==> config.mk <==
export PLATFORM = ihp-sg13g2
export DESIGN_NAME = mel_filter_bank
export DESIGN_NICKNAME = d
export VERILOG_FILES = /design/src/rtl/mel_filter_bank.sv
export SDC_FILE = /design/constraint.sdc
export NUM_CORES = 2
export LEC_CHECK = 0
export BUFFER_PORTS_ARGS = -buffer_cell sg13g2_buf_2
export CAP_MARGIN = 20
export CORE_ASPECT_RATIO = 0.9
export CORE_MARGIN = 20
export CORE_UTILIZATION = 25
export CTS_CLUSTER_SIZE = 6
export DETAILED_ROUTE_END_ITERATION = 8
export PLACE_DENSITY_LB_ADDON = 0.25
export SLEW_MARGIN = 15
export SYNTH_ARGS = -nofsm -noshare
export SYNTH_HDL_FRONTEND = slang
export SYNTH_SLANG_ARGS = --single-unit
==> constraint.sdc <==
create_clock -name clk -period 3.65 [get_ports clk]
set_clock_uncertainty 0.1 [all_clocks]
set_input_delay 0.365 -clock clk [delete_from_list [all_inputs] [get_ports clk]]
set_output_delay 0.365 -clock clk [all_outputs]
set_load 0.005 [all_outputs]
==> src/rtl/mel_filter_bank.sv <==
// mel_filter_bank: half-overlapping rectangular MEL bands accumulated over one frame of FFT magnitude bins.
// Build option MEL_SAT_EN: band accumulators saturate at all-ones instead of wrapping.
module mel_filter_bank #(
  parameter int N_FFT         = 256,
  parameter int N_MEL         = 32,
  parameter int DATAIN_WIDTH  = 15,
  parameter int DATAOUT_WIDTH = 16,
  parameter int BIN_W         = $clog2(N_FFT/2)
) (
  input  logic                        clk,
  input  logic                        rst,
  input  logic                        en_sync,
  input  logic                        data_in_valid,
  input  logic                        data_in_sof,
  input  logic [DATAIN_WIDTH-1:0]     data_in,
  input  logic                        edge_wr_en,
  input  logic [$clog2(N_MEL+2)-1:0]  edge_wr_addr,
  input  logic [BIN_W-1:0]            edge_wr_data,
  output logic                        mel_valid,
  output logic [$clog2(N_MEL)-1:0]    mel_idx,
  output logic [DATAOUT_WIDTH-1:0]    mel_value,
  output logic                        frame_done,
  output logic                        frame_abort,
  output logic                        cfg_err
);

  localparam int N_BIN  = N_FFT / 2;
  localparam int N_EDGE = N_MEL + 2;
  localparam int EA_W   = $clog2(N_EDGE);
  localparam int IDX_W  = $clog2(N_MEL);
  localparam int STEP   = N_BIN / N_EDGE;

  typedef enum logic [1:0] {IDLE, RUN, DONE} state_t;
  typedef logic [N_EDGE-1:0][BIN_W-1:0] edge_tbl_t;
  typedef struct packed {
    logic                     last;
    logic [DATAOUT_WIDTH-1:0] acc;
  } lane_t;

  state_t                   state_q, state_d;
  logic [BIN_W-1:0]         bin_cnt_q, bin_cnt_d;
  logic [EA_W-1:0]          band_a_q, band_a_d, band_b_q, band_b_d;
  logic [DATAOUT_WIDTH-1:0] acc_a_q, acc_a_d, acc_b_q, acc_b_d;
  edge_tbl_t                shadow_q, shadow_d, active_q, active_d;
  logic                     cfg_err_q, cfg_err_d;
  logic                     mel_valid_q, mel_valid_d;
  logic [IDX_W-1:0]         mel_idx_q, mel_idx_d;
  logic [DATAOUT_WIDTH-1:0] mel_value_q, mel_value_d;
  logic                     frame_done_q, frame_done_d;
  logic                     frame_abort_q, frame_abort_d;

  edge_tbl_t                tbl;
  logic                     err;
  logic [BIN_W-1:0]         bin;
  logic [EA_W-1:0]          band_a, band_b;
  logic [DATAOUT_WIDTH-1:0] acc_a_in, acc_b_in;
  lane_t                    lane_a, lane_b;
  logic                     sof_go, beat_go;

  function automatic logic [DATAOUT_WIDTH-1:0] acc_add(input logic [DATAOUT_WIDTH-1:0] acc,
                                                       input logic [DATAIN_WIDTH-1:0]  din);
`ifdef MEL_SAT_EN
    logic [DATAOUT_WIDTH:0] sum;
    sum = {1'b0, acc} + {1'b0, DATAOUT_WIDTH'(din)};
    return sum[DATAOUT_WIDTH] ? '1 : sum[DATAOUT_WIDTH-1:0];
`else
    return acc + DATAOUT_WIDTH'(din);
`endif
  endfunction

  function automatic logic table_ok(input edge_tbl_t t);
    logic ok;
    ok = 1'b1;
    for (int k = 1; k < N_EDGE; k++) begin
      if (t[k] <= t[k-1]) ok = 1'b0;
    end
    return ok;
  endfunction

  // One accumulator lane: band m spans E[m] .. E[m+2]-1; once past the last band it stays idle.
  function automatic lane_t lane_step(input logic [EA_W-1:0]          band,
                                      input logic [BIN_W-1:0]         b,
                                      input logic [DATAOUT_WIDTH-1:0] acc,
                                      input logic [DATAIN_WIDTH-1:0]  din,
                                      input edge_tbl_t                t);
    lane_t            res;
    logic             live;
    logic [EA_W-1:0]  lo, hi;
    logic [BIN_W-1:0] start, stop;
    live  = band < EA_W'(N_MEL);
    lo    = live ? band : '0;
    hi    = live ? EA_W'(band + EA_W'(2)) : EA_W'(N_EDGE - 1);
    start = t[lo];
    stop  = BIN_W'(t[hi] - 1'b1);
    res.acc  = acc;
    res.last = 1'b0;
    if (live && b >= start && b <= stop) begin
      res.acc  = (b == start) ? DATAOUT_WIDTH'(din) : acc_add(acc, din);
      res.last = (b == stop);
    end
    return res;
  endfunction

  // A sof beat copies the shadow table first, so that very beat is binned with the new edges.
  always_comb begin
    state_d       = state_q;
    bin_cnt_d     = bin_cnt_q;
    band_a_d      = band_a_q;
    band_b_d      = band_b_q;
    acc_a_d       = acc_a_q;
    acc_b_d       = acc_b_q;
    shadow_d      = shadow_q;
    active_d      = active_q;
    cfg_err_d     = cfg_err_q;
    mel_valid_d   = 1'b0;
    mel_idx_d     = mel_idx_q;
    mel_value_d   = mel_value_q;
    frame_done_d  = 1'b0;
    frame_abort_d = 1'b0;

    sof_go  = en_sync && data_in_valid && data_in_sof;
    beat_go = en_sync && data_in_valid && (data_in_sof || state_q == RUN);

    tbl      = active_q;
    err      = cfg_err_q;
    bin      = bin_cnt_q;
    band_a   = band_a_q;
    band_b   = band_b_q;
    acc_a_in = acc_a_q;
    acc_b_in = acc_b_q;

    if (edge_wr_en && edge_wr_addr <= EA_W'(N_EDGE - 1)) begin
      shadow_d[edge_wr_addr] = edge_wr_data;
    end

    if (sof_go) begin
      tbl           = shadow_q;
      err           = !table_ok(shadow_q);
      active_d      = shadow_q;
      cfg_err_d     = err;
      bin           = '0;
      band_a        = '0;
      band_b        = EA_W'(1);
      acc_a_in      = '0;
      acc_b_in      = '0;
      frame_abort_d = (state_q == RUN);
    end

    lane_a = lane_step(band_a, bin, acc_a_in, data_in, tbl);
    lane_b = lane_step(band_b, bin, acc_b_in, data_in, tbl);

    if (beat_go) begin
      acc_a_d   = lane_a.acc;
      acc_b_d   = lane_b.acc;
      band_a_d  = lane_a.last ? EA_W'(band_a + EA_W'(2)) : band_a;
      band_b_d  = lane_b.last ? EA_W'(band_b + EA_W'(2)) : band_b;
      bin_cnt_d = BIN_W'(bin + 1'b1);
      // Strictly increasing edges never close both lanes on one bin; the A-first order only matters for bad tables, whose output is suppressed.
      if (!err && lane_a.last) begin
        mel_valid_d = 1'b1;
        mel_idx_d   = band_a[IDX_W-1:0];
        mel_value_d = lane_a.acc;
      end else if (!err && lane_b.last) begin
        mel_valid_d = 1'b1;
        mel_idx_d   = band_b[IDX_W-1:0];
        mel_value_d = lane_b.acc;
      end
      if (bin == BIN_W'(N_BIN - 1)) begin
        state_d      = DONE;
        frame_done_d = 1'b1;
      end else begin
        state_d = RUN;
      end
    end else if (state_q == DONE) begin
      state_d = IDLE;
    end

    if (!en_sync) begin
      state_d       = IDLE;
      bin_cnt_d     = '0;
      band_a_d      = '0;
      band_b_d      = EA_W'(1);
      acc_a_d       = '0;
      acc_b_d       = '0;
      mel_valid_d   = 1'b0;
      frame_done_d  = 1'b0;
      frame_abort_d = 1'b0;
    end
  end

  always_ff @(posedge clk) begin
    if (rst) begin
      state_q       <= IDLE;
      bin_cnt_q     <= '0;
      band_a_q      <= '0;
      band_b_q      <= EA_W'(1);
      acc_a_q       <= '0;
      acc_b_q       <= '0;
      cfg_err_q     <= 1'b0;
      mel_valid_q   <= 1'b0;
      mel_idx_q     <= '0;
      mel_value_q   <= '0;
      frame_done_q  <= 1'b0;
      frame_abort_q <= 1'b0;
      for (int k = 0; k < N_EDGE; k++) begin
        shadow_q[k] <= BIN_W'(k * STEP);
        active_q[k] <= BIN_W'(k * STEP);
      end
    end else begin
      state_q       <= state_d;
      bin_cnt_q     <= bin_cnt_d;
      band_a_q      <= band_a_d;
      band_b_q      <= band_b_d;
      acc_a_q       <= acc_a_d;
      acc_b_q       <= acc_b_d;
      cfg_err_q     <= cfg_err_d;
      mel_valid_q   <= mel_valid_d;
      mel_idx_q     <= mel_idx_d;
      mel_value_q   <= mel_value_d;
      frame_done_q  <= frame_done_d;
      frame_abort_q <= frame_abort_d;
      shadow_q      <= shadow_d;
      active_q      <= active_d;
    end
  end

  assign mel_valid   = mel_valid_q;
  assign mel_idx     = mel_idx_q;
  assign mel_value   = mel_value_q;
  assign frame_done  = frame_done_q;
  assign frame_abort = frame_abort_q;
  assign cfg_err     = cfg_err_q;

endmodule

# Word-level counts from Yosys, hierarchy flattened
# Index checks and enable logic that the tools add are counted.
dict set report word_totals {
  ram_bits 0
  mem_count 0
  wordCells 235
  output_inout_bits 25
  latchBits 0
  ff_bits 554
  romBits 0
  in_bits 34
}
dict set report op_classes {
  bitwise 3
  div 0
  mul 0
  magnitude_cmp 46
  shifts 0
  addsub 7
  reduce_logical 20
  n_mux 72
  eq_ne 7
}
# operator count
set op_table {}
lappend op_table {{$le A7 B7 Y1} 35}
lappend op_table {{$bwmux W238} 1}
lappend op_table {{$mux W238} 1}
lappend op_table {{$bmux W7 S6} 4}
lappend op_table {{$mux W16} 6}
lappend op_table {{$mux W6} 8}
lappend op_table {{$demux W7 S6} 1}
lappend op_table {{$mux W7} 6}
lappend op_table {{$mux W1} 38}
lappend op_table {{$lt A6 B7 Y1 const B} 5}
lappend op_table {{$mux W17} 2}
lappend op_table {{$add A16 B15 Y16} 2}
lappend op_table {{$eq A7 B7 Y1} 4}
lappend op_table {{$ge A7 B7 Y1} 2}
lappend op_table {{$sub A7 B1 Y7 const B} 2}
lappend op_table {{$add A6 B2 Y6 const B} 2}
lappend op_table {{$lt A6 B6 Y1 const B} 2}
lappend op_table {{$logic_and A1 B1 Y1} 11}
lappend op_table {{$mux W5} 2}
lappend op_table {{$add A7 B1 Y7 const B} 1}
lappend op_table {{$eq A7 B7 Y1 const B} 1}
lappend op_table {{$ge A6 B1 Y1 const B} 1}
lappend op_table {{$le A6 B6 Y1 const B} 1}
lappend op_table {{$mux W2} 3}
lappend op_table {{other kinds (9)} 14}

# Logic depth before layout (Yosys ltp)
dict set report depth {
  depth_word 41
  depth_mapped 30
  depth_no_buf 18
}

# Worst setup path before layout
# OpenSTA, ideal clock, no wires.
dict set report synth_timing {
  path_type {input-to-reg}
  startpoint {in data_in_sof}
  endpoint {reg mel_value_q[7], in the netlist mel_value[7]}
  arrival_ns 3.107
  path_stages 27
  path_buffers 9
  slack_ns 0.305
  path_cell_list {buf_4 nand3_1 buf_4 nand3_1 buf_4 buf_16 mux2_1 a221oi_1 o21ai_1 a221oi_1 buf_2 and4_1 buf_8 nand3_1 buf_2 xor2_1 nand2b_1 and3_2 nand3_1 a221oi_1 a21o_2 buf_8 buf_16 mux2_2 nand2_2 or3_1 a221oi_1}
}
dict set report synth_via {
  elab_chain_cells 13
}
# element line
set synth_lines {}
lappend synth_lines {{start, declared} 14} ;# input logic data_in_sof,
lappend synth_lines {{$logic_and A1 B1 Y1} 121} ;# sof_go = en_sync && data_in_valid && data_in_sof;
lappend synth_lines {{$mux W6} 136} ;# if (sof_go) begin
lappend synth_lines {{$add A6 B2 Y6 or $lt A6 B6 Y1 (tied branches)} {92, 90}}
lappend synth_lines {{$mux W6 (on tied branches)} {92, 91}}
lappend synth_lines {{$bmux W7 S6 (on tied branches)} {94, 93}}
lappend synth_lines {{$mux W7 (on tied branches)} {94, 93}}
lappend synth_lines {{$sub A7 B1 Y7 or $ge A7 B7 Y1 (tied branches)} {94, 97}}
lappend synth_lines {{$le A7 B7 Y1 or $logic_and A1 B1 Y1 (tied branches)} 97} ;# if (live && b >= start && b <= stop) begin
lappend synth_lines {{$logic_and A1 B1 Y1} 97}
lappend synth_lines {{$mux W17} 97}
lappend synth_lines {{$logic_and A1 B1 Y1 (on tied branches)} {159, 163}}
lappend synth_lines {{$reduce_bool A2 Y1 (no source line)} -}
lappend synth_lines {{$reduce_and A2 Y1 (no source line)} -}
lappend synth_lines {{end signal, assigned} 219} ;# mel_value_q <= mel_value_d;
lappend synth_lines {{end, declared} 48} ;# logic [DATAOUT_WIDTH-1:0] mel_value_q, mel_value_d;
# Parallel ways exist; a longest one is shown, timed or not. The select of a mux whose other input is x is not followed.
# A chain may end at the register's enable or synchronous reset.

# Worst setup path after layout
dict set report layout_timing {
  startpoint {reg band_a_q[2]}
  endpoint {reg mel_value_q[13], in the netlist mel_value[13]}
}
dict set report layout_via {
  elab_chain_cells 12
}
# element line
set layout_lines {}
lappend layout_lines {{start, declared} 42} ;# logic [EA_W-1:0] band_a_q, band_a_d, band_b_q, band_b_d;
lappend layout_lines {{start signal, assigned} 212} ;# band_a_q <= band_a_d;
lappend layout_lines {{$mux W6 (*)} 136}
lappend layout_lines {{$add A6 B2 Y6 or $lt A6 B6 Y1 (tied branches)} {92, 90}}
lappend layout_lines {{$mux W6 (on tied branches)} {92, 91}}
lappend layout_lines {{$bmux W7 S6 (on tied branches)} {94, 93}}
lappend layout_lines {{$mux W7 (on tied branches)} {94, 93}}
lappend layout_lines {{$sub A7 B1 Y7 or $ge A7 B7 Y1 (tied branches)} {94, 97}}
lappend layout_lines {{$le A7 B7 Y1 or $logic_and A1 B1 Y1 (tied branches)} 97}
lappend layout_lines {{$logic_and A1 B1 Y1} 97}
lappend layout_lines {{$mux W17 (*)} 97}
lappend layout_lines {{$logic_and A1 B1 Y1} 159} ;# if (!err && lane_a.last) begin
lappend layout_lines {{$reduce_bool A2 Y1 (no source line)} -}
lappend layout_lines {{$reduce_and A2 Y1 (no source line)} -}
# Mark *: on every way between the ends. The rest lies on a longest branch, timed or not. The select of a mux whose other input is x is not followed.

==> metrics.md <==
| Metric | Value |
|---|---|
| Outcome | `finished with violations` |
| Failing checks | `fanout limit, setup timing` |
| Final core occ | `29.4%` |
| Reg2reg setup slack | `-130 ps` |
| XOR/XNOR Fraction of Synth Area | `3.18%` |
| Pre-antenna DRT Iters | `5` |
| Post-route antenna net violation count | `0` |
| Hold Crit Start | `edge_wr_data[6]` |
| Cells after synthesis | `5,986` |
| Row count | `142` |
| R2R Path Start | `band_a_q[2]$_SDFFE_PP0P_` |
| Pleak | `14,700 nW` |
| Gr ovfl total | `0` |
| Final WS setup | `-130 ps` |
| Final setup fails | `34` |
| First-pass GRT wire length | `408,000 um` |
| Hold Path Depth | `3` |
| Num tapcells | `0` |
| Max VDD drop | `0.0122 V` |
| Placed inst area | `0.0887 sq mm` |
| Reg2reg end | `mel_value[13]$_SDFFE_PP0P_` |
| Slew headroom | `72.8%` |
| RSZ-0062 raised after global routing | `yes` |
| Largest family of logic cells by synthesized area | `simple AND/OR/NAND/NOR gates` |
| Placer congestion estimate | `0.592` |
| Commonest non-fill, non-tap cell in the layout | `nand2_1` |
| HPWL Detailed | `247,000 um` |
| Power Total | `15.6 mW` |
| Min Tclk post-route | `3780 ps` |
| Crit-path max FO | `8` |
| Post-synthesis simple-gate area fraction | `25.9%` |
| Count of cell types in the netlist | `41` |
| Hold Path Class | `in2reg` |
| Share of post-route cells with drive strength above 1 | `8.77%` |
| Clk buf depth | `3` |
| CP Launch Type | `register` |
| Worst Path Required | `3820 ps` |
| FF+latch count, synth | `554` |
| Final slew viol count | `0` |
| Crit path arrival time | `3950 ps` |
| DR DRC count | `0` |
| Clock Latency Late Sink | `380 ps` |
| Vias per cell | `6.60` |
| Area of the multi-input gates | `0.0451 sq mm` |
| Area Overhead vs Synth | `16.2%` |
| # IOs | `59` |
| Pre-CTS setup slack | `-555 ps` |
| Complex-gate fraction of the synthesized area | `14.7%` |
| Clock-pin slew on the worst setup and hold paths | `30 ps` |
| Number of DRC markers in iteration 0 | `3,292` |
| Max-cap viol count | `0` |
| Worst Hold Path EP | `shadow_q[48]$_SDFFE_PP0P_` |
| Vias in the first global route | `45.5k` |
| Fmax | `265 MHz` |
| Sink Count | `554` |
| Reg2reg path depth | `23` |
| FILL cells | `22.1k` |
| Die Y | `582 um` |
| Number of failing hold endpoints at the final stage | `0` |
| Starting Density | `25.3%` |
| Register area | `0.0272 sq mm` |
| Drt wl/cell | `42.7 um` |
| Synth Area per Inst | `13.6 sq um` |
| Most used DFF post-synth | `dfrbpq_1` |
| All-Layer GR Usage | `10.0%` |
| Initial antenna violation count | `4` |
| Drt total wl | `299,000 um` |
| Final period util | `104%` |
| Antenna diodes | `0` |
| Cell Area, Synth | `0.0816 sq mm` |
| Final instance area | `0.0948 sq mm` |
| Root Driver | `buf_16` |
| Vias | `46.2k` |
| Synth warn | `1` |
| Measured slew at the worst slew-check pin | `683 ps` |
| Mux cell area share after synthesis | `11.2%` |
| Setup crit end kind | `register` |
| H-tree levels | `4` |
| Post-Place Cells | `6,843` |
| Commonest non-fill, non-tap cells in the layout | `nand2_1 (908), buf_1 (892), tiehi (554)` |
| Die area | `0.374 sq mm` |
| WS Path Type | `reg2reg` |
| Largest net degree at the start of global routing | `17` |
| Final std cells w/o fill | `6,999` |
| TritonCTS Buffers | `110` |
| Power per cell area | `164 mW/mm^2` |
| Die X | `642 um` |
| Fin nets | `7,031` |
| Pins over their fanout limit | `1` |
| Core area | `0.323 sq mm` |
| IO buf count | `58` |
| CTS tree | `done` |
| Sequential area share after synthesis | `33.3%` |
## metrics by stage
stage	setup TNS, ps	hold WS, ps
2_1_floorplan	0	141
5_1_grt	-5910	27.3
4_1_cts	-16.6	15.2
3_3_place_gp	-18310	157
3_5_place_dp	-26070	173
6_report	-2200	154
## worst max-delay path by stage
stage                                   from                          to  slack, ps  cells after the start
CTS                 band_a_q[1]$_SDFFE_PP0P_    acc_a_q[14]$_SDFFE_PP0P_        -20                     25
global route        band_a_q[1]$_SDFFE_PP0P_    acc_a_q[14]$_SDFFE_PP0P_       -250                     27
detailed placement             data_in_valid  mel_value[13]$_SDFFE_PP0P_       -560                     27
global placement               data_in_valid   mel_value[0]$_SDFFE_PP0P_       -450                     27
finish              band_a_q[2]$_SDFFE_PP0P_  mel_value[13]$_SDFFE_PP0P_       -130                     23
floorplan                        data_in_sof   mel_value[7]$_SDFFE_PP0P_        300                     27
## cell type report
| type | count | share of cell area (%) |
|---|---|---|
| multi-input combinational | 4304 | 47.6 |
| sequential | 554 | 28.6 |
| timing repair buffer | 1312 | 13.2 |
| clock buffer | 113 | 5.40 |
| tie | 554 | 4.24 |
| inverter | 161 | 0.939 |
| clock inverter | 1 | 0.0115 |
## synthesized netlist by cell type, drive strengths merged, types with 21 or more instances
library cell	n	area (sq um)
nand3	278	2520
and2	121	1100
nand2	922	6700
o21ai	476	4320
nand4	65	708
inv	161	885
mux4	107	4080
and3	26	330
xor2	81	1180
buf	966	8690
mux2	277	5030
nor2	438	3200
a22oi	88	955
nor4	82	925
a221oi	112	1630
nor2b	160	1450
nor3	113	1080
xnor2	98	1420
a21oi	487	4420
dfrbpq	554	27100
or2	63	572
or3	21	267
a21o	56	713
nand2b	189	1710
## critical path, cell delays in order (launching register included)
cell and delay [ps]:
dfrbpq_2 200, buf_4 150, buf_2 180, nor2b_1 160, buf_4 170, buf_8 110
mux2_1 160, o21ai_1 120, a221oi_1 160, o21ai_1 200, nand4_1 400, or2_1 190
inv_1 30, a21oi_1 40, o21ai_1 100, a221oi_1 160, buf_1 120, or2_1 110
a21o_2 220, buf_8 130, nor3_1 130, o21ai_1 100, mux2_1 130, a21o_1 100
## per-layer routing
metal	share of wire, %	vias up	global-route usage, %	wire (um)
Metal1	-	22100	-	-
Metal2	42	22000	20.5	125000
Metal3	51	2020	18.8	153000
Metal4	6.3	105	0.753	18900
Metal5	0.60	-	0.129	1800
## sequential cells by signal (all words and copies together) (netlist names)
| register | cells |
|---|---|
| acc_a_q | 16 |
| frame_abort | 1 |
| cfg_err | 1 |
| band_a_q | 6 |
| mel_idx | 5 |
| mel_value | 16 |
| state_q | 2 |
| band_b_q | 6 |
| mel_valid | 1 |
| acc_b_q | 16 |
| bin_cnt_q | 7 |
| active_q | 238 |
| frame_done | 1 |
| shadow_q | 238 |
## timing repair
action,in CTS,in global routing
hold buffers,2,0
pin swaps,26,85
gates resized for setup,24,91
hold endpoints to repair,4,0
setup buffers,17,25
cloned,0,0
setup endpoints to repair,43,61
## logic make-up after synthesis
| family | after synthesis |
|---|---|
| and+or+nand+nor | 2522 |
| xor gates and xnor gates | 179 |
| other | 1 |
| DFF | 554 |
| muxes | 384 |
| AOI/OAI and AO/OA | 1219 |
| buffers and inverters | 1127 |
## power breakdown
group	internal (mW)	switching, mW	total (mW)
Clock	4.49	2.29	6.79
Sequential	7.97	0.0676	8.04
Combinational	0.239	0.521	0.761
Total	12.7	2.88	15.6
No activity file was read; power rests on OpenSTA's default activity.
